==> src/rtl/mem_wb_stage_pkg.sv <==
// Shared pipeline constants and control-field encodings for the writeback side.
package pipe_pkg;

   localparam int unsigned DATA_W = 32;
   localparam int unsigned REG_AW = 5;

   typedef enum logic {
      SRC_ALU = 1'b0,
      SRC_MEM = 1'b1
   } reg_src_e;

   typedef enum logic {
      WB_WORD = 1'b0,
      WB_BYTE = 1'b1
   } word_byte_e;

endpackage

==> src/rtl/mem_wb_stage_if.sv <==
// MEM-stage to MEM/WB bundle: instruction fields, aligned read data and pipeline control.
interface mem_wb_stage_if #(
   parameter int unsigned DATA_W = pipe_pkg::DATA_W,
   parameter int unsigned REG_AW = pipe_pkg::REG_AW
);
   logic              ex_mem_valid;
   logic              ex_mem_RegWrite;
   logic              ex_mem_RegSrc;
   logic              ex_mem_word_byte;
   logic [DATA_W-1:0] ex_mem_ALUOut_EXEC;
   logic [REG_AW-1:0] ex_mem_write_reg_dest;
   logic [DATA_W-1:0] Read_data;
   logic              stall;
   logic              flush;

   modport master (
      output ex_mem_valid, ex_mem_RegWrite, ex_mem_RegSrc, ex_mem_word_byte,
      output ex_mem_ALUOut_EXEC, ex_mem_write_reg_dest, Read_data, stall, flush
   );

   modport slave (
      input ex_mem_valid, ex_mem_RegWrite, ex_mem_RegSrc, ex_mem_word_byte,
      input ex_mem_ALUOut_EXEC, ex_mem_write_reg_dest, Read_data, stall, flush
   );
endinterface

==> src/rtl/mem_wb_stage_load_extract.sv <==
// Combinational little-endian byte-lane select with sign extension; word loads pass through.
module load_extract #(
   parameter int unsigned DATA_W = pipe_pkg::DATA_W
) (
   input  logic              word_byte_i,
   input  logic [1:0]        lane_i,
   input  logic [DATA_W-1:0] rdata_i,
   output logic [DATA_W-1:0] data_o
);
   import pipe_pkg::*;

   logic [7:0] byte_sel;

   always_comb begin
      byte_sel = rdata_i[7:0];
      unique case (lane_i)
         2'd0: byte_sel = rdata_i[7:0];
         2'd1: byte_sel = rdata_i[15:8];
         2'd2: byte_sel = rdata_i[23:16];
         2'd3: byte_sel = rdata_i[31:24];
         default: byte_sel = rdata_i[7:0];
      endcase
   end

   always_comb begin
      if (word_byte_e'(word_byte_i) == WB_BYTE) begin
         data_o = {{(DATA_W-8){byte_sel[7]}}, byte_sel};
      end else begin
         data_o = rdata_i;
      end
   end

endmodule

==> src/rtl/mem_wb_stage.sv <==
// MEM/WB pipeline register, writeback select and forwarding source.
// Optional retire counter / last-destination tag built only with MEM_WB_RETIRE_CNT_EN.
module mem_wb_stage #(
   parameter int unsigned DATA_W = pipe_pkg::DATA_W,
   parameter int unsigned REG_AW = pipe_pkg::REG_AW
`ifdef MEM_WB_RETIRE_CNT_EN
   ,
   parameter int unsigned CNT_W  = 32
`endif
) (
   input  logic              clk,
   input  logic              rst,
   mem_wb_stage_if.slave     ex_mem,
   output logic              mem_wb_out_valid,
   output logic              mem_wb_out_RegWrite,
   output logic              mem_wb_out_RegSrc,
   output logic [DATA_W-1:0] mem_wb_out_ALUOut_EXEC,
   output logic [DATA_W-1:0] mem_wb_out_Mem_dataOut,
   output logic [REG_AW-1:0] mem_wb_out_write_reg_dest,
   output logic [DATA_W-1:0] write_data,
   output logic              reg_we,
   output logic              fwd_valid,
   output logic [REG_AW-1:0] fwd_reg,
   output logic [DATA_W-1:0] fwd_data
`ifdef MEM_WB_RETIRE_CNT_EN
   ,
   output logic [CNT_W-1:0]  retire_cnt,
   output logic [REG_AW-1:0] last_dest
`endif
);
   import pipe_pkg::*;

   logic              valid_q, valid_d;
   logic              rw_q,    rw_d;
   logic              src_q,   src_d;
   logic [DATA_W-1:0] alu_q,   alu_d;
   logic [DATA_W-1:0] mem_q,   mem_d;
   logic [REG_AW-1:0] dest_q,  dest_d;
   logic [DATA_W-1:0] ext_data;

   load_extract #(
      .DATA_W (DATA_W)
   ) u_load_extract (
      .word_byte_i (ex_mem.ex_mem_word_byte),
      .lane_i      (ex_mem.ex_mem_ALUOut_EXEC[1:0]),
      .rdata_i     (ex_mem.Read_data),
      .data_o      (ext_data)
   );

   // flush beats stall; rst is applied in the register process on top of this
   always_comb begin
      valid_d = valid_q;
      rw_d    = rw_q;
      src_d   = src_q;
      alu_d   = alu_q;
      mem_d   = mem_q;
      dest_d  = dest_q;
      if (ex_mem.flush) begin
         valid_d = 1'b0;
         rw_d    = 1'b0;
         src_d   = 1'b0;
         alu_d   = '0;
         mem_d   = '0;
         dest_d  = '0;
      end else if (!ex_mem.stall) begin
         valid_d = ex_mem.ex_mem_valid;
         rw_d    = ex_mem.ex_mem_RegWrite & ex_mem.ex_mem_valid;
         src_d   = ex_mem.ex_mem_RegSrc;
         alu_d   = ex_mem.ex_mem_ALUOut_EXEC;
         mem_d   = (reg_src_e'(ex_mem.ex_mem_RegSrc) == SRC_MEM) ? ext_data : '0;
         dest_d  = ex_mem.ex_mem_write_reg_dest;
      end
   end

   always_ff @(posedge clk) begin
      if (rst) begin
         valid_q <= 1'b0;
         rw_q    <= 1'b0;
         src_q   <= 1'b0;
         alu_q   <= '0;
         mem_q   <= '0;
         dest_q  <= '0;
      end else begin
         valid_q <= valid_d;
         rw_q    <= rw_d;
         src_q   <= src_d;
         alu_q   <= alu_d;
         mem_q   <= mem_d;
         dest_q  <= dest_d;
      end
   end

   assign mem_wb_out_valid          = valid_q;
   assign mem_wb_out_RegWrite       = rw_q;
   assign mem_wb_out_RegSrc         = src_q;
   assign mem_wb_out_ALUOut_EXEC    = alu_q;
   assign mem_wb_out_Mem_dataOut    = mem_q;
   assign mem_wb_out_write_reg_dest = dest_q;

   assign write_data = (reg_src_e'(src_q) == SRC_MEM) ? mem_q : alu_q;
   assign reg_we     = rw_q & (dest_q != '0);

   assign fwd_valid = reg_we;
   assign fwd_reg   = dest_q;
   assign fwd_data  = write_data;

`ifdef MEM_WB_RETIRE_CNT_EN
   logic [CNT_W-1:0]  cnt_q,  cnt_d;
   logic [REG_AW-1:0] last_q, last_d;

   // an instruction retires when it leaves WB: valid and not held by stall
   always_comb begin
      cnt_d  = cnt_q;
      last_d = last_q;
      if (valid_q && !ex_mem.stall && (cnt_q != '1)) begin
         cnt_d = cnt_q + CNT_W'(1);
      end
      if (reg_we) begin
         last_d = dest_q;
      end
   end

   always_ff @(posedge clk) begin
      if (rst) begin
         cnt_q  <= '0;
         last_q <= '0;
      end else begin
         cnt_q  <= cnt_d;
         last_q <= last_d;
      end
   end

   assign retire_cnt = cnt_q;
   assign last_dest  = last_q;
`endif

endmodule

==> src/flat_wrapper.sv <==
// flat-port wrapper written by rule: the top's interface ports become plain ports
module mem_wb_stage_flat import pipe_pkg::*;
#(
   parameter int unsigned DATA_W = pipe_pkg::DATA_W,
   parameter int unsigned REG_AW = pipe_pkg::REG_AW

)
  (clk, rst, mem_wb_out_valid, mem_wb_out_RegWrite, mem_wb_out_RegSrc, mem_wb_out_ALUOut_EXEC, mem_wb_out_Mem_dataOut, mem_wb_out_write_reg_dest, write_data, reg_we, fwd_valid, fwd_reg, fwd_data, ex_mem_ex_mem_valid, ex_mem_ex_mem_RegWrite, ex_mem_ex_mem_RegSrc, ex_mem_ex_mem_word_byte, ex_mem_ex_mem_ALUOut_EXEC, ex_mem_ex_mem_write_reg_dest, ex_mem_Read_data, ex_mem_stall, ex_mem_flush);
  mem_wb_stage_if #(.DATA_W(DATA_W), .REG_AW(REG_AW)) ex_mem_i ();
  input  logic clk;
  input  logic rst;
  output logic mem_wb_out_valid;
  output logic mem_wb_out_RegWrite;
  output logic mem_wb_out_RegSrc;
  output logic [DATA_W-1:0] mem_wb_out_ALUOut_EXEC;
  output logic [DATA_W-1:0] mem_wb_out_Mem_dataOut;
  output logic [REG_AW-1:0] mem_wb_out_write_reg_dest;
  output logic [DATA_W-1:0] write_data;
  output logic reg_we;
  output logic fwd_valid;
  output logic [REG_AW-1:0] fwd_reg;
  output logic [DATA_W-1:0] fwd_data;
  input wire logic [$bits(ex_mem_i.ex_mem_valid)-1:0] ex_mem_ex_mem_valid;
  input wire logic [$bits(ex_mem_i.ex_mem_RegWrite)-1:0] ex_mem_ex_mem_RegWrite;
  input wire logic [$bits(ex_mem_i.ex_mem_RegSrc)-1:0] ex_mem_ex_mem_RegSrc;
  input wire logic [$bits(ex_mem_i.ex_mem_word_byte)-1:0] ex_mem_ex_mem_word_byte;
  input wire logic [$bits(ex_mem_i.ex_mem_ALUOut_EXEC)-1:0] ex_mem_ex_mem_ALUOut_EXEC;
  input wire logic [$bits(ex_mem_i.ex_mem_write_reg_dest)-1:0] ex_mem_ex_mem_write_reg_dest;
  input wire logic [$bits(ex_mem_i.Read_data)-1:0] ex_mem_Read_data;
  input wire logic [$bits(ex_mem_i.stall)-1:0] ex_mem_stall;
  input wire logic [$bits(ex_mem_i.flush)-1:0] ex_mem_flush;
  assign ex_mem_i.ex_mem_valid = ex_mem_ex_mem_valid;
  assign ex_mem_i.ex_mem_RegWrite = ex_mem_ex_mem_RegWrite;
  assign ex_mem_i.ex_mem_RegSrc = ex_mem_ex_mem_RegSrc;
  assign ex_mem_i.ex_mem_word_byte = ex_mem_ex_mem_word_byte;
  assign ex_mem_i.ex_mem_ALUOut_EXEC = ex_mem_ex_mem_ALUOut_EXEC;
  assign ex_mem_i.ex_mem_write_reg_dest = ex_mem_ex_mem_write_reg_dest;
  assign ex_mem_i.Read_data = ex_mem_Read_data;
  assign ex_mem_i.stall = ex_mem_stall;
  assign ex_mem_i.flush = ex_mem_flush;
  mem_wb_stage #(.DATA_W(DATA_W), .REG_AW(REG_AW)) u_core (.clk(clk), .rst(rst), .ex_mem(ex_mem_i), .mem_wb_out_valid(mem_wb_out_valid), .mem_wb_out_RegWrite(mem_wb_out_RegWrite), .mem_wb_out_RegSrc(mem_wb_out_RegSrc), .mem_wb_out_ALUOut_EXEC(mem_wb_out_ALUOut_EXEC), .mem_wb_out_Mem_dataOut(mem_wb_out_Mem_dataOut), .mem_wb_out_write_reg_dest(mem_wb_out_write_reg_dest), .write_data(write_data), .reg_we(reg_we), .fwd_valid(fwd_valid), .fwd_reg(fwd_reg), .fwd_data(fwd_data));
endmodule
==> config.mk <==
export PLATFORM = ihp-sg13g2
export DESIGN_NAME = mem_wb_stage_flat
export DESIGN_NICKNAME = d
export VERILOG_FILES = /design/src/rtl/mem_wb_stage_pkg.sv /design/src/rtl/mem_wb_stage_if.sv /design/src/rtl/mem_wb_stage_load_extract.sv /design/src/rtl/mem_wb_stage.sv /design/src/flat_wrapper.sv
export SDC_FILE = /design/constraint.sdc
export NUM_CORES = 1
export LEC_CHECK = 0
export BUFFER_PORTS_ARGS = -buffer_cell sg13g2_buf_2
export CORE_MARGIN = 22
export CORE_UTILIZATION = 40
export CTS_CLUSTER_DIAMETER = 80
export CTS_CLUSTER_SIZE = 8
export DETAILED_ROUTE_END_ITERATION = 10
export PLACE_DENSITY = 0.7
export SKIP_CTS_REPAIR_TIMING = 1
export SLEW_MARGIN = 20
export SYNTH_ARGS = -nofsm -noshare
export SYNTH_HDL_FRONTEND = slang
export SYNTH_SLANG_ARGS = --single-unit
==> constraint.sdc <==
create_clock -name clk -period 2.1 [get_ports clk]
set_clock_uncertainty 0.05 [all_clocks]
set_input_delay 0 -clock clk [delete_from_list [all_inputs] [get_ports clk]]
set_output_delay 0 -clock clk [all_outputs]
set_load 0.03 [all_outputs]
### Word level (Yosys, flattened, before mapping)

Index checks and enable logic that the tools add are counted.

* equal/unequal tests: 3
* mux-type cells: 4
* bitwise gates (word level): 2
* reductions and logical operators: 3

Operator list (count)
* 2-to-1 mux 32 bit: 3
* one-hot mux 8 bit (4 select lines): 1
* nonzero test 5 bit: 1
* equality test 2 bit (second input constant): 2
* AND 1 bit: 2
* equality test 2 x 1 -> 1 bit (second input constant): 1
* zero test 2 bit: 1
* OR reduction 2 bit: 1

* flip-flop bits (word level): 72
* output and inout port bits: 143
* word-level logic and storage cells: 18

### Longest topological paths before layout

Gate-level depths: netlist (run 1).

* depth in word-level cells: 4
* gate-level depth with buffers: 6
* depth with buffers taken out: 4

### Hierarchy

Synthesis (run 1) repeated with hierarchy kept, for this count alone.

* cell total of the unflattened synthesis: 492
* area, all modules: 8068.1 um2

Modules (own cells, without submodules)
* mem_wb_stage: instances 1, cells each 396, area each 7123.3 um2, seq. area each 3527.2 um2
* load_extract: instances 1, cells each 96, area each 944.7 um2, seq. area each 0.0 um2

### Worst setup path after synthesis (run 1)

Ideal clock, no wire load.

* path kind: register -> output
* start point: register u_core.src_q, in the netlist u_core.mem_wb_out_RegSrc
* end point: output port write_data[10]
* data arrival time: 1.063 ns
* setup slack: 0.987 ns
* stages on the path, launching flop included: 5
* buffers on the path: 3
* path through: dfrbpq_1 > buf_1 > buf_1 > mux2_1 > buf_1

* word-level cells in the longest chain between the ends: 1

Ends and longest elaborated chain
* start, declared: line mem_wb_stage.sv:35 `logic src_q, src_d;`
* start signal, assigned: line mem_wb_stage.sv:86 `src_q <= src_d;`
* 2-to-1 mux 32 bit: line mem_wb_stage.sv:100 `assign write_data = (reg_src_e'(src_q) == SRC_MEM) ? mem_q : alu_q;`
* end, declared: line flat_wrapper.sv:18 `output logic [DATA_W-1:0] write_data;`

Every way passes these cells.

### Worst setup path after layout (run 1)

* start point: register u_core.src_q, in the netlist u_core.mem_wb_out_RegSrc
* end point: output port write_data[25]

Same word-level chain as after synthesis.

==> metrics.txt, run 1 <==
# TYPE chip_impl_metric gauge
chip_impl_metric{name="synth_largest_type_area_fraction",unit="%"} 49.0
chip_impl_metric{name="post-route-period-util",unit="%"} 74.4
chip_impl_info{name="crit_chain",value="buf_2 > buf_1 > mux2_1 > buf_2"} 1
chip_impl_info{name="run_status",value="finished with violations"} 1
chip_impl_metric{name="cts.reportedPaths.clkPinSlew",unit="ns"} 0.03
chip_impl_info{name="min_path_type",value="input port to register"} 1
chip_impl_metric{name="antenna_found_initial",unit=""} 0
chip_impl_metric{name="wirelength",unit="um"} 23300
chip_impl_metric{name="fanout_violations",unit=""} 1
chip_impl_metric{name="htree_num_levels",unit=""} 4
chip_impl_info{name="worst_path_most_repeated_cell",value="sg13g2_buf_2"} 1
chip_impl_metric{name="fin_hold_ws",unit="ns"} 0.0209
chip_impl_metric{name="cts-buffers-inserted",unit=""} 17
chip_impl_metric{name="power_leakage",unit="nW"} 494
chip_impl_metric{name="critical_path.n_buffers_inverters",unit=""} 3
chip_impl_metric{name="post_synth_xor_area_fraction",unit="%"} 0
chip_impl_metric{name="worst_slew_pin_slew",unit="ns"} 0.340
chip_impl_metric{name="dr_vias",unit=""} 4382
chip_impl_info{name="r2r_start",value="u_core.mem_wb_out_Mem_dataOut[8]"} 1
chip_impl_metric{name="tritoncts_num_sinks",unit=""} 72
chip_impl_metric{name="drt_pass1_iterations",unit=""} 4
chip_impl_info{name="endpoint_kind",value="output pin"} 1
chip_impl_metric{name="drv_cap",unit=""} 0
chip_impl_metric{name="finalWeightedCongestion",unit=""} 0.587
chip_impl_info{name="clock_tree_from_tritoncts",value="built"} 1
chip_impl_metric{name="fp.dieArea",unit="mm^2"} 0.0317
chip_impl_metric{name="worst-endpoint-arrival",unit="ns"} 1.51
chip_impl_metric{name="wire_length_of_the_first_global_routing_pass",unit="um"} 30500
chip_impl_info{name="final_cell_mix",value="220 x sg13g2_buf_2, 100 x sg13g2_nand2_1, 92 x sg13g2_dlygate4sd3_1"} 1
chip_impl_metric{name="hold_violation_total_from_the_final_report",unit=""} 0
chip_impl_info{name="layout.cells.most_common",value="sg13g2_buf_2"} 1
chip_impl_metric{name="floorplan.rows",unit=""} 35
chip_impl_metric{name="initial_core_util",unit="%"} 40.6
chip_impl_metric{name="io-pin-count",unit=""} 220
chip_impl_metric{name="core_region_area",unit="mm^2"} 0.0177
chip_impl_metric{name="sequentialPowerShare",unit="%"} 57.1
chip_impl_metric{name="r2r_setup_slack",unit="ns"} 0.72
chip_impl_metric{name="worstPathMaxFanout",unit=""} 8
chip_impl_metric{name="design.final.nets",unit=""} 878
chip_impl_metric{name="place.detailed.hpwl",unit="um"} 18100
chip_impl_metric{name="total_switching_power",unit="mW"} 0.650
chip_impl_metric{name="antenna_cells",unit=""} 0
chip_impl_metric{name="synth_compound_gate_area_share",unit="%"} 18.3
chip_impl_metric{name="worstSkewPairLatency",unit="ns"} 0.33
chip_impl_metric{name="area.growth.synth_to_final",unit="%"} 56.8
chip_impl_metric{name="globalRouteTotalUtil",unit="%"} 8.79
chip_impl_info{name="worst_path_dominant_cell_family",value="buffers and inverters"} 1
chip_impl_info{name="main_area_contributors_after_synthesis",value="sg13g2_dfrbpq_1 49%, sg13g2_mux2_1 10%, sg13g2_nand2_1 10%"} 1
chip_impl_metric{name="drive_above_1_share",unit="%"} 29.5
chip_impl_metric{name="cellPowerDensity",unit="mW/mm^2"} 298
chip_impl_metric{name="yosys.cell_types.count",unit=""} 22
chip_impl_info{name="criticalPathCategory",value="register to output pin"} 1
chip_impl_metric{name="highest_cell_delay_on_the_worst_timing_path",unit="ns"} 0.34
chip_impl_metric{name="placedCellCount",unit=""} 690
chip_impl_metric{name="yosysWarningCount",unit=""} 1
chip_impl_metric{name="die_w",unit="um"} 178
chip_impl_metric{name="grt_overflow_total",unit=""} 0
chip_impl_metric{name="worst-r2r-cell-count",unit=""} 4
chip_impl_metric{name="portBuffers",unit=""} 219
chip_impl_metric{name="min_path_cells",unit=""} 4
chip_impl_metric{name="timing.max_slew.rel_slack",unit="%"} 86.4
chip_impl_metric{name="internal_power",unit="mW"} 2.71
chip_impl_info{name="holdPathEnd",value="u_core.mem_wb_out_Mem_dataOut[3]"} 1
chip_impl_metric{name="number_of_drc_violations_after_detailed_routing_iteration_0",unit=""} 286
chip_impl_info{name="clock_tree_root_driver_cell",value="sg13g2_buf_4"} 1
chip_impl_metric{name="synthesis.area_per_instance",unit="um^2"} 16.6
chip_impl_metric{name="swShare",unit="%"} 19.3
chip_impl_metric{name="route.detailed.vias_per_inst",unit=""} 5.43
chip_impl_metric{name="synth_sequential_area_ratio",unit="%"} 49.0
chip_impl_metric{name="route.detailed.wl_per_inst",unit="um"} 28.9
chip_impl_metric{name="ys_seq_elements",unit=""} 72
chip_impl_metric{name="clk_path_buf_depth",unit=""} 2
chip_impl_info{name="hold_path_startpoint",value="ex_mem_ex_mem_ALUOut_EXEC[1]"} 1
chip_impl_metric{name="synth_simple_gate_area_share",unit="%"} 12.8
chip_impl_metric{name="die_height",unit="um"} 178
chip_impl_info{name="r2r-end",value="u_core.mem_wb_out_Mem_dataOut[8]"} 1
chip_impl_info{name="largest_family_of_logic_cells_by_synthesized_area",value="compound AO/OA/AOI/OAI gates"} 1
chip_impl_metric{name="report.final.setup_viol",unit=""} 0
chip_impl_metric{name="vdd_drop_max",unit="mV"} 3.27
chip_impl_metric{name="maxSlewViolCount",unit=""} 0
chip_impl_metric{name="fin_cells",unit=""} 807
chip_impl_metric{name="crit_required",unit="ns"} 2.05
chip_impl_metric{name="drcViolationCount",unit=""} 0
chip_impl_metric{name="final.fill_count",unit=""} 885
chip_impl_info{name="synth_top_cell_by_area",value="sg13g2_dfrbpq_1"} 1
chip_impl_info{name="startpoint_type",value="register"} 1
chip_impl_metric{name="floorplan.tapcells",unit=""} 0
chip_impl_metric{name="ant_nets",unit=""} 0
chip_impl_metric{name="synth_cells",unit=""} 434
chip_impl_metric{name="clock_power_share",unit="%"} 28.8
chip_impl_metric{name="number_of_global_route_vias_before_repair",unit=""} 4063
chip_impl_metric{name="pwr-share-comb",unit="%"} 14.1
chip_impl_info{name="slowest_stage",value="sg13g2_dfrbpq_1"} 1
chip_impl_metric{name="totalNegativeSetupSlack",unit="ns"} 0
chip_impl_metric{name="maximum_achievable_frequency",unit="MHz"} 640
chip_impl_metric{name="final_critical_delay_including_setup_and_external_delays",unit="ns"} 1.56
chip_impl_metric{name="syn_area",unit="mm^2"} 0.00719
chip_impl_info{name="grt_setup_unrepaired",value="no"} 1
chip_impl_metric{name="grt_max_degree",unit=""} 17
chip_impl_metric{name="synth.mux.area_fraction",unit="%"} 10.3
chip_impl_info{name="failed_checks",value="max-fanout violations"} 1
## routing by layer
metal | track usage (%) | vias to the layer above | routed length [um]
Metal1 | - | 2229 | -
Metal2 | 22.7 | 2010 | 12800
Metal3 | 13.4 | 143 | 9650
Metal4 | 0.203 | 0 | 903
Metal5 | 0 | - | 0
## power groups by stage
| stage | logic (mW) | registers (mW) | clock network, mW |
|---|---|---|---|
| final | 0.475 | 1.92 | 0.967 |
| after detailed placement | 0.365 | 1.94 | 0 |
| after global routing | 0.508 | 1.92 | 1.04 |
| after CTS | 0.366 | 1.92 | 0.990 |
| after global placement | 0.359 | 1.94 | 0 |
| after floorplan | 0.200 | 1.96 | 0 |
## how the worst max path moves through the flow
stage                          end                      from  cells after the start
CTS                 write_data[25]  u_core.mem_wb_out_RegSrc                      4
floorplan           write_data[10]  u_core.mem_wb_out_RegSrc                      4
global placement    write_data[30]  u_core.mem_wb_out_RegSrc                      4
finish              write_data[25]  u_core.mem_wb_out_RegSrc                      4
detailed placement  write_data[25]  u_core.mem_wb_out_RegSrc                      4
global route        write_data[25]  u_core.mem_wb_out_RegSrc                      4
## layout make-up
type	count	area, um^2	share of cell area (%)
Multi-Input combinational cell	281	2980	26.4
Tie cell	72	523	4.63
Sequential cell	72	3530	31.3
Clock buffer	17	392	3.47
Timing Repair Buffer	355	3810	33.8
Inverter	2	10.9	0.0965
Clock inverter	8	43.5	0.386
## synthesized netlist by cell type
cell type,count
sg13g2_nor2b_1,8
sg13g2_nor2_1,4
sg13g2_a221oi_1,25
sg13g2_dfrbpq_1,72
sg13g2_buf_16,1
sg13g2_a21oi_1,39
sg13g2_inv_1,2
sg13g2_a22oi_1,41
sg13g2_nand2_1,100
sg13g2_a21o_1,7
sg13g2_nor3_2,1
sg13g2_buf_1,67
sg13g2_buf_4,1
sg13g2_o21ai_1,7
sg13g2_or2_1,2
sg13g2_buf_8,3
sg13g2_tiehi,1
sg13g2_buf_2,6
sg13g2_mux2_1,41
sg13g2_and2_1,3
sg13g2_nor4_1,1
sg13g2_nand2b_1,2
## cells by family after synthesis
kind of cell | count (synthesis)
simple gates | 121
compound gates | 119
buf+inv | 80
flops | 72
mux | 41
other cells | 1
## worst reg2reg max path, stage by stage, from the launching register on
cell and delay [ns]:
sg13g2_dfrbpq_1 0.22, sg13g2_a22oi_1 0.08, sg13g2_dlygate4sd3_1 0.40, sg13g2_a221oi_1 0.12
sg13g2_dlygate4sd3_1 0.40
## metrics by stage
| stage | setup slack (ns) | area, um^2 | utilization (%) | total power, mW |
|---|---|---|---|---|
| 6_report | 0.537 | 11300 | 63.7 | 3.36 |
| 2_1_floorplan | 0.987 | 7710 | - | 2.16 |
| 3_3_place_gp | 0.902 | 9350 | 52.7 | 2.30 |
| 3_5_place_dp | 0.871 | 9350 | 52.7 | 2.30 |
| 4_1_cts | 0.502 | 9780 | 55.2 | 3.27 |
| 5_1_grt | 0.391 | 11300 | 63.7 | 3.47 |
(Power assumes the default switching activity.)
==> run 2, diff against run 1 <==
--- a/config.mk
+++ b/config.mk
@@ -5,13 +5,14 @@
 export SDC_FILE = /design/constraint.sdc
 export NUM_CORES = 1
 export LEC_CHECK = 0
+export ABC_AREA = 1
 export BUFFER_PORTS_ARGS = -buffer_cell sg13g2_buf_2
 export CORE_MARGIN = 22
 export CORE_UTILIZATION = 40
 export CTS_CLUSTER_DIAMETER = 80
 export CTS_CLUSTER_SIZE = 8
 export DETAILED_ROUTE_END_ITERATION = 10
-export PLACE_DENSITY = 0.7
+export PLACE_DENSITY = 0.69
 export SKIP_CTS_REPAIR_TIMING = 1
 export SLEW_MARGIN = 20
 export SYNTH_ARGS = -nofsm -noshare
==> constraint.sdc (replaced) <==
create_clock -name clk -period 1.6 [get_ports clk]
set_clock_uncertainty 0.05 [all_clocks]
set_input_delay 0 -clock clk [delete_from_list [all_inputs] [get_ports clk]]
set_output_delay 0 -clock clk [all_outputs]
set_load 0.03 [all_outputs]
==> run 2 against run 1 <==
  * The flow still finishes with violations (max-fanout violations)
  * Cell count is 10% higher
  * Critical path depth is 4 higher
  * Power is 60% higher
  * Clock-buffer cell count stayed put
  * Clock power is 120% higher
  * Die area is 6.8% higher
  * Combinational power is 51% higher
  * Cell area is 6.5% higher
  * Register-to-register slack worse by 0.43 ns
  * Flip-flop and latch count stayed put
==> metrics.txt, run 2 <==
# TYPE chip_impl_metric gauge
chip_impl_metric{name="clk_path_buf_depth",unit=""} 2
chip_impl_info{name="synth_top_cell_by_area",value="sg13g2_dfrbpq_1"} 1
chip_impl_metric{name="die_height",unit="um"} 184
chip_impl_info{name="failed_checks",value="max-fanout violations"} 1
chip_impl_metric{name="grt_max_degree",unit=""} 17
chip_impl_metric{name="number_of_global_route_vias_before_repair",unit=""} 4235
chip_impl_metric{name="floorplan.tapcells",unit=""} 0
chip_impl_metric{name="crit_required",unit="ns"} 1.72
chip_impl_metric{name="routedLengthmetal2",unit="um"} 12700
chip_impl_metric{name="yosys.cell_types.count",unit=""} 26
chip_impl_metric{name="cts.reportedPaths.clkPinSlew",unit="ns"} 0.03
chip_impl_metric{name="grt_overflow_total",unit=""} 0
chip_impl_metric{name="globalRouteTotalUtil",unit="%"} 8.30
chip_impl_metric{name="io-pin-count",unit=""} 220
chip_impl_metric{name="htree_num_levels",unit=""} 4
chip_impl_metric{name="pwr-share-comb",unit="%"} 13.3
chip_impl_info{name="ys.flop_type",value="sg13g2_dfrbpq_1"} 1
chip_impl_metric{name="internal_power",unit="mW"} 4.33
chip_impl_info{name="run_status",value="finished with violations"} 1
chip_impl_info{name="crit_chain",value="dlygate4sd3_1 > buf_2 > nor2_1 > dlygate4sd3_1 > inv_4 > buf_1 > a21oi_1 > dlygate4sd3_1"} 1
chip_impl_metric{name="cts-buffers-inserted",unit=""} 17
chip_impl_metric{name="drcViolationCount",unit=""} 0
chip_impl_metric{name="fanout_violations",unit=""} 1
chip_impl_metric{name="initial_core_util",unit="%"} 41.3
chip_impl_info{name="post-synth-top-count-cell",value="sg13g2_nand2_1"} 1
chip_impl_metric{name="tritoncts_num_sinks",unit=""} 72
chip_impl_metric{name="number_of_drc_violations_after_detailed_routing_iteration_0",unit=""} 227
chip_impl_metric{name="worst-endpoint-arrival",unit="ns"} 1.65
chip_impl_info{name="main_area_contributors_after_synthesis",value="sg13g2_dfrbpq_1 45%, sg13g2_nand2_1 11%, sg13g2_mux2_1 7.4%"} 1
chip_impl_metric{name="ant_nets",unit=""} 0
chip_impl_metric{name="highest_cell_delay_on_the_worst_timing_path",unit="ns"} 0.42
chip_impl_metric{name="drv_cap",unit=""} 0
chip_impl_metric{name="synth_cells",unit=""} 517
chip_impl_metric{name="route.detailed.vias_per_inst",unit=""} 4.92
chip_impl_info{name="clock_tree_from_tritoncts",value="built"} 1
chip_impl_metric{name="sequentialPowerShare",unit="%"} 47.1
chip_impl_metric{name="maxSlewViolCount",unit=""} 0
chip_impl_metric{name="drive_above_1_share",unit="%"} 35.5
chip_impl_metric{name="place.detailed.hpwl",unit="um"} 18100
chip_impl_metric{name="wl_metal4",unit="um"} 567
chip_impl_metric{name="final.fill_count",unit=""} 972
chip_impl_metric{name="clock_power_share",unit="%"} 39.6
chip_impl_info{name="criticalPathCategory",value="input port to register"} 1
chip_impl_metric{name="drt_pass1_iterations",unit=""} 4
chip_impl_metric{name="syn_area",unit="mm^2"} 0.00784
chip_impl_metric{name="die_w",unit="um"} 184
chip_impl_metric{name="finalWeightedCongestion",unit=""} 0.596
chip_impl_metric{name="synthesis.area_per_instance",unit="um^2"} 15.2
chip_impl_metric{name="area.growth.synth_to_final",unit="%"} 53.3
chip_impl_metric{name="synth_sequential_area_ratio",unit="%"} 45.0
chip_impl_metric{name="core_region_area",unit="mm^2"} 0.0190
chip_impl_metric{name="worstPathMaxFanout",unit=""} 8
chip_impl_metric{name="fp.dieArea",unit="mm^2"} 0.0339
chip_impl_metric{name="antenna_cells",unit=""} 0
chip_impl_metric{name="final_critical_delay_including_setup_and_external_delays",unit="ns"} 1.53
chip_impl_info{name="synth.top_cells.by_count",value="121 x sg13g2_nand2_1, 72 x sg13g2_dfrbpq_1, 53 x sg13g2_a21oi_1, 50 x sg13g2_buf_1, 45 x sg13g2_nand2_2"} 1
chip_impl_metric{name="floorplan.rows",unit=""} 36
chip_impl_metric{name="detailedPlace.worstSlack",unit="ns"} 0.388
chip_impl_info{name="final_cell_mix",value="221 x sg13g2_buf_2, 121 x sg13g2_nand2_1, 80 x sg13g2_dlygate4sd3_1"} 1
chip_impl_metric{name="fin_hold_ws",unit="ns"} 0.00506
chip_impl_info{name="startpoint_type",value="input port"} 1
chip_impl_metric{name="worst_slew_pin_slew",unit="ns"} 0.322
chip_impl_info{name="layout.cells.most_common",value="sg13g2_buf_2"} 1
chip_impl_metric{name="synth_largest_type_area_fraction",unit="%"} 45.0
chip_impl_info{name="worst_path_most_repeated_cell",value="sg13g2_dlygate4sd3_1"} 1
chip_impl_metric{name="wirelength",unit="um"} 23100
chip_impl_metric{name="area_used_by_multi_input_combinational_logic",unit="mm^2"} 0.00325
chip_impl_metric{name="design.final.nets",unit=""} 959
chip_impl_metric{name="vdd_drop_max",unit="mV"} 27.8
chip_impl_metric{name="wl_metal3",unit="um"} 9890
chip_impl_metric{name="hold_violation_total_from_the_final_report",unit=""} 0
chip_impl_info{name="topRoutingLayerUsed",value="Metal4"} 1
chip_impl_metric{name="place_area",unit="mm^2"} 0.00992
chip_impl_metric{name="final-seq-area",unit="mm^2"} 0.00353
chip_impl_metric{name="fin_total_pwr",unit="mW"} 5.38
chip_impl_metric{name="post-route-period-util",unit="%"} 95.9
chip_impl_metric{name="finalInstanceArea",unit="mm^2"} 0.0120
chip_impl_metric{name="report.final.setup_viol",unit=""} 0
chip_impl_metric{name="finalWorstSetupSlack",unit="ns"} 0.0662
chip_impl_metric{name="antenna_found_initial",unit=""} 0
chip_impl_info{name="clock_tree_root_driver_cell",value="sg13g2_buf_8"} 1
chip_impl_metric{name="cellPowerDensity",unit="mW/mm^2"} 448
chip_impl_metric{name="wire_length_of_the_first_global_routing_pass",unit="um"} 31000
chip_impl_metric{name="fin_util",unit="%"} 63.2
chip_impl_metric{name="portBuffers",unit=""} 219
chip_impl_metric{name="maximum_achievable_frequency",unit="MHz"} 652
chip_impl_info{name="slowest_stage",value="sg13g2_dlygate4sd3_1"} 1
chip_impl_metric{name="swShare",unit="%"} 19.6
chip_impl_info{name="min_path_type",value="input port to register"} 1
chip_impl_metric{name="worstSkewPairLatency",unit="ns"} 0.28
chip_impl_metric{name="ys_seq_elements",unit=""} 72
chip_impl_metric{name="route.detailed.wl_per_inst",unit="um"} 26.1
chip_impl_metric{name="yosysWarningCount",unit=""} 1
chip_impl_metric{name="total_switching_power",unit="mW"} 1.05
chip_impl_metric{name="timing.max_slew.rel_slack",unit="%"} 87.1
chip_impl_metric{name="dr_vias",unit=""} 4370
chip_impl_metric{name="power_leakage",unit="nW"} 540
chip_impl_info{name="endpoint_kind",value="register"} 1
==> run 2: cell types whose count changed in the layout (fill, tap and decap cells not counted), moves of 9 or more <==
cell and delta:
sg13g2_a21oi_1 +14, sg13g2_buf_16 +16, sg13g2_nand2_2 +45, sg13g2_a22oi_1 -41, sg13g2_o21ai_1 +31, sg13g2_a21oi_2 +20
sg13g2_a221oi_1 -25, sg13g2_inv_1 +36, sg13g2_nand2_1 +21, sg13g2_mux2_1 -9, sg13g2_buf_8 -14, sg13g2_dlygate4sd3_1 -12
==> run 2: area by class of cell <==
type,count,area share [%]
clock buffer,17,6.23
clock inverter,8,0.362
inverter,44,2.23
multi-input combinational,328,27.0
sequential,72,29.3
tie,72,4.35
timing repair buffer,347,30.5
==> run 2: layer usage <==
metal / vias up / GRT usage [%]
Metal1: 2337 / -
Metal2: 1960 / 20.3
Metal3: 73 / 13.6
Metal4: 0 / 0
Metal5: - / 0
==> run 2: per-stage QoR <==
| step | TNS [ns] | cells |
|---|---|---|
| final | 0 | 888 |
| after global routing | -0.0162 | 888 |
| after CTS | 0 | 808 |
| after global placement | 0 | 783 |
| after detailed placement | 0 | 783 |
| after floorplan | 0 | 588 |
==> run 2: power groups by stage <==
| stage | combinational (mW) | clock [mW] | sequential (mW) |
|---|---|---|---|
| 6_report | 0.716 | 2.13 | 2.54 |
| 4_1_cts | 0.589 | 2.18 | 2.53 |
| 3_5_place_dp | 0.587 | 0 | 2.56 |
| 3_3_place_gp | 0.578 | 0 | 2.55 |
| 2_1_floorplan | 0.353 | 0 | 2.60 |
| 5_1_grt | 0.770 | 2.24 | 2.54 |
==> run 2: path summary, 6_finish.rpt <==
kind | from | endpoint | slack, ns | cells after the start
hold / removal | ex_mem_ex_mem_word_byte | u_core.mem_wb_out_Mem_dataOut[27] | 0.005 | 5
setup reg to reg | u_core.mem_wb_out_RegSrc | u_core.mem_wb_out_RegSrc | 0.29 | 4
hold reg to reg | u_core.mem_wb_out_valid | u_core.mem_wb_out_valid | 0.26 | 2
setup / recovery | ex_mem_flush | u_core.mem_wb_out_RegSrc | 0.07 | 8
==> run 2: cell families (layout without fill, tap and decap cells) <==
logic type	after synthesis	count (layout)	synth area share, %
AOI/OAI and AO/OA	111	111	14.2
buffers and inverters	116	416	13.5
DFF	72	72	45.0
muxes	32	32	7.40
other	1	72	0.0925
and+or+nand+nor	185	185	19.8
==> run 2: critical path, delay by kind of cell <==
| kind | cells | cell delay (ns) |
|---|---|---|
| and+or+nand+nor | 1 | 0.09 |
| AOI/OAI and AO/OA | 1 | 0.09 |
| buffers and inverters | 6 | 1.47 |
==> run 3, diff against run 2 <==
--- a/config.mk
+++ b/config.mk
@@ -12,7 +12,7 @@
 export CTS_CLUSTER_DIAMETER = 80
 export CTS_CLUSTER_SIZE = 8
 export DETAILED_ROUTE_END_ITERATION = 10
-export PLACE_DENSITY = 0.69
+export PLACE_DENSITY = 0.72
 export SKIP_CTS_REPAIR_TIMING = 1
 export SLEW_MARGIN = 20
 export SYNTH_ARGS = -nofsm -noshare
==> constraint.sdc (replaced) <==
create_clock -name clk -period 1.3 [get_ports clk]
set_clock_uncertainty 0.05 [all_clocks]
set_input_delay 0 -clock clk [delete_from_list [all_inputs] [get_ports clk]]
set_output_delay 0 -clock clk [all_outputs]
set_load 0.03 [all_outputs]
==> run 3 against run 2 <==
  * The run still ends with max-fanout violations unresolved
  * Worst hold slack lost 0.0049 ns
  * Utilization shrank 0.48 points
  * Flip-flop and latch count is the same
  * First-iteration DRC count shrank 21%
  * Global-route usage shrank 0.17 points
  * Register-to-register slack gained 0.42 ns
  * Largest power group unchanged
==> metrics.txt, run 3 (same netlist as run 2, synthesis figures left out) <==
# TYPE chip_impl_metric gauge
chip_impl_info{name="worst_path_most_repeated_cell",value="sg13g2_buf_2"} 1
chip_impl_metric{name="floorplan.rows",unit=""} 36
chip_impl_metric{name="ant_nets",unit=""} 0
chip_impl_metric{name="dr_vias",unit=""} 4292
chip_impl_info{name="slowest_stage",value="sg13g2_dfrbpq_2"} 1
chip_impl_metric{name="vdd_drop_max",unit="mV"} 19.6
chip_impl_metric{name="worstPathMaxFanout",unit=""} 8
chip_impl_metric{name="htree_num_levels",unit=""} 4
chip_impl_metric{name="maximum_achievable_frequency",unit="MHz"} 833
chip_impl_metric{name="highest_cell_delay_on_the_worst_timing_path",unit="ns"} 0.24
chip_impl_metric{name="finalWeightedCongestion",unit=""} 0.596
chip_impl_metric{name="wirelength",unit="um"} 22600
chip_impl_metric{name="area_used_by_multi_input_combinational_logic",unit="mm^2"} 0.00325
chip_impl_info{name="failed_checks",value="max-fanout violations"} 1
chip_impl_metric{name="finalInstanceArea",unit="mm^2"} 0.0119
chip_impl_metric{name="worst-r2r-cell-count",unit=""} 2
chip_impl_info{name="startpoint_type",value="register"} 1
chip_impl_metric{name="wire_length_of_the_first_global_routing_pass",unit="um"} 30300
chip_impl_info{name="clock_tree_root_driver_cell",value="sg13g2_buf_8"} 1
chip_impl_metric{name="route.detailed.wl_per_inst",unit="um"} 25.8
chip_impl_info{name="crit_chain",value="buf_8 > buf_2 > mux2_1 > buf_2"} 1
chip_impl_metric{name="cts.reportedPaths.clkPinSlew",unit="ns"} 0.03
chip_impl_metric{name="design.final.nets",unit=""} 949
chip_impl_info{name="worst_path_dominant_cell_family",value="buffers and inverters"} 1
chip_impl_metric{name="place.detailed.hpwl",unit="um"} 18000
chip_impl_metric{name="io-pin-count",unit=""} 220
chip_impl_metric{name="fin_cells",unit=""} 878
chip_impl_metric{name="route.detailed.vias_per_inst",unit=""} 4.89
chip_impl_info{name="clock_tree_from_tritoncts",value="built"} 1
chip_impl_metric{name="drt_pass1_iterations",unit=""} 4
chip_impl_metric{name="worst-endpoint-arrival",unit="ns"} 1.15
chip_impl_info{name="holdPathEnd",value="u_core.mem_wb_out_Mem_dataOut[28]"} 1
chip_impl_metric{name="detailedPlace.worstSlack",unit="ns"} 0.239
chip_impl_metric{name="timing.max_slew.rel_slack",unit="%"} 87.1
chip_impl_metric{name="maxSlewViolCount",unit=""} 0
chip_impl_metric{name="die_height",unit="um"} 184
chip_impl_metric{name="place_area",unit="mm^2"} 0.00989
chip_impl_metric{name="fin_hold_ws",unit="ns"} 0.000177
chip_impl_metric{name="min_path_cells",unit=""} 4
chip_impl_metric{name="wl_metal3",unit="um"} 10100
chip_impl_info{name="final_cell_mix",value="226 x sg13g2_buf_2, 121 x sg13g2_nand2_1, 76 x sg13g2_dlygate4sd3_1"} 1
chip_impl_metric{name="cts-buffers-inserted",unit=""} 17
chip_impl_metric{name="final.fill_count",unit=""} 985
chip_impl_metric{name="number_of_drc_violations_after_detailed_routing_iteration_0",unit=""} 179
chip_impl_metric{name="worst_slew_pin_slew",unit="ns"} 0.325
chip_impl_info{name="layout.cells.most_common",value="sg13g2_buf_2"} 1
chip_impl_metric{name="drive_above_1_share",unit="%"} 36.7
chip_impl_metric{name="report.final.setup_viol",unit=""} 0
chip_impl_metric{name="initial_core_util",unit="%"} 41.3
chip_impl_metric{name="fin_total_pwr",unit="mW"} 6.62
chip_impl_metric{name="floorplan.tapcells",unit=""} 0
chip_impl_info{name="r2r_start",value="u_core.mem_wb_out_RegSrc"} 1
chip_impl_metric{name="grt_overflow_total",unit=""} 0
chip_impl_metric{name="die_w",unit="um"} 184
chip_impl_metric{name="fanout_violations",unit=""} 1
chip_impl_metric{name="worstSkewPairLatency",unit="ns"} 0.29
chip_impl_metric{name="crit_required",unit="ns"} 1.25
chip_impl_info{name="criticalPathCategory",value="register to output pin"} 1
chip_impl_info{name="run_status",value="finished with violations"} 1
chip_impl_metric{name="power_leakage",unit="nW"} 541
chip_impl_metric{name="hold_violation_total_from_the_final_report",unit=""} 0
chip_impl_info{name="hold_path_startpoint",value="ex_mem_stall"} 1
chip_impl_metric{name="number_of_global_route_vias_before_repair",unit=""} 4252
chip_impl_metric{name="fp.dieArea",unit="mm^2"} 0.0339
chip_impl_metric{name="core_region_area",unit="mm^2"} 0.0190
chip_impl_metric{name="drcViolationCount",unit=""} 0
chip_impl_metric{name="final-seq-area",unit="mm^2"} 0.00353
chip_impl_metric{name="tritoncts_num_sinks",unit=""} 72
chip_impl_info{name="grt_setup_unrepaired",value="no"} 1
chip_impl_metric{name="final_critical_delay_including_setup_and_external_delays",unit="ns"} 1.20
chip_impl_info{name="min_path_type",value="input port to register"} 1
chip_impl_metric{name="grt_max_degree",unit=""} 17
chip_impl_metric{name="wl_metal4",unit="um"} 441
chip_impl_metric{name="drv_cap",unit=""} 0
chip_impl_metric{name="globalRouteTotalUtil",unit="%"} 8.12
chip_impl_metric{name="portBuffers",unit=""} 219
chip_impl_info{name="r2r-end",value="u_core.mem_wb_out_RegSrc"} 1
chip_impl_metric{name="post-route-period-util",unit="%"} 92.3
chip_impl_metric{name="critical_path.n_buffers_inverters",unit=""} 3
chip_impl_metric{name="finalWorstSetupSlack",unit="ns"} 0.0996
chip_impl_info{name="endpoint_kind",value="output pin"} 1
chip_impl_metric{name="routedLengthmetal2",unit="um"} 12100
chip_impl_metric{name="placedCellCount",unit=""} 777
chip_impl_metric{name="antenna_cells",unit=""} 0
chip_impl_metric{name="antenna_found_initial",unit=""} 0
chip_impl_metric{name="r2r_setup_slack",unit="ns"} 0.71
chip_impl_metric{name="clk_path_buf_depth",unit=""} 2
chip_impl_metric{name="cellPowerDensity",unit="mW/mm^2"} 555
chip_impl_metric{name="area.growth.synth_to_final",unit="%"} 52.1
run 3: cell count changes in the layout (fill, tap and decap cells not counted), sizes merged:
cell | before | now
buf | 284 | 278
dlygate4sd3 | 80 | 76
run 3: area by class of cell:
| cell class | instances | area share, % |
|---|---|---|
| timing repair buffer | 337 | 29.9 |
| sequential | 72 | 29.6 |
| multi-input combinational | 328 | 27.2 |
| clock buffer | 17 | 6.28 |
| tie | 72 | 4.38 |
| inverter | 44 | 2.25 |
| clock inverter | 8 | 0.365 |
run 3: worst max path at each step:
stage / startpoint / endpoint / slack (ns) / cells past startpoint
after floorplan: u_core.mem_wb_out_RegSrc / write_data[10] / 0.18 / 4
after global placement: ex_mem_ex_mem_ALUOut_EXEC[0] / u_core.mem_wb_out_Mem_dataOut[14] / 0.28 / 11
after detailed placement: ex_mem_ex_mem_ALUOut_EXEC[1] / u_core.mem_wb_out_Mem_dataOut[8] / 0.24 / 11
after CTS: u_core.mem_wb_out_RegSrc / write_data[13] / -0.01 / 4
after global routing: u_core.mem_wb_out_RegSrc / fwd_data[13] / 0.02 / 4
final: u_core.mem_wb_out_RegSrc / write_data[13] / 0.1 / 4
run 3: metal layers:
layer	vias to the layer above	global-route usage (%)	share of wire, %
Metal5	-	0	0
Metal3	61	13.8	45
Metal2	1911	19.2	53
Metal1	2320	-	-
Metal4	0	0.0400	1.9
run 3: per-stage QoR:
stage | utilization, % | setup TNS [ns]
2_1_floorplan | - | 0
3_3_place_gp | 52.0 | 0
3_5_place_dp | 52.0 | 0
4_1_cts | 56.2 | -0.0420
5_1_grt | 62.8 | 0
6_report | 62.8 | 0
run 3: worst reg2reg max path, delay by kind of cell (launching register included):
kind | cells | stage delay [ns]
flip-flops | 1 | 0.24
AO/OA/AOI/OAI | 1 | 0.09
AND/OR/NAND/NOR | 1 | 0.07
run 3: where the power goes:
group | switching (mW) | total [mW] | internal (mW)
Clock | 0.769 | 2.63 | 1.86
Sequential | 0.0370 | 3.12 | 3.08
Combinational | 0.487 | 0.870 | 0.383
Total | 1.29 | 6.62 | 5.32
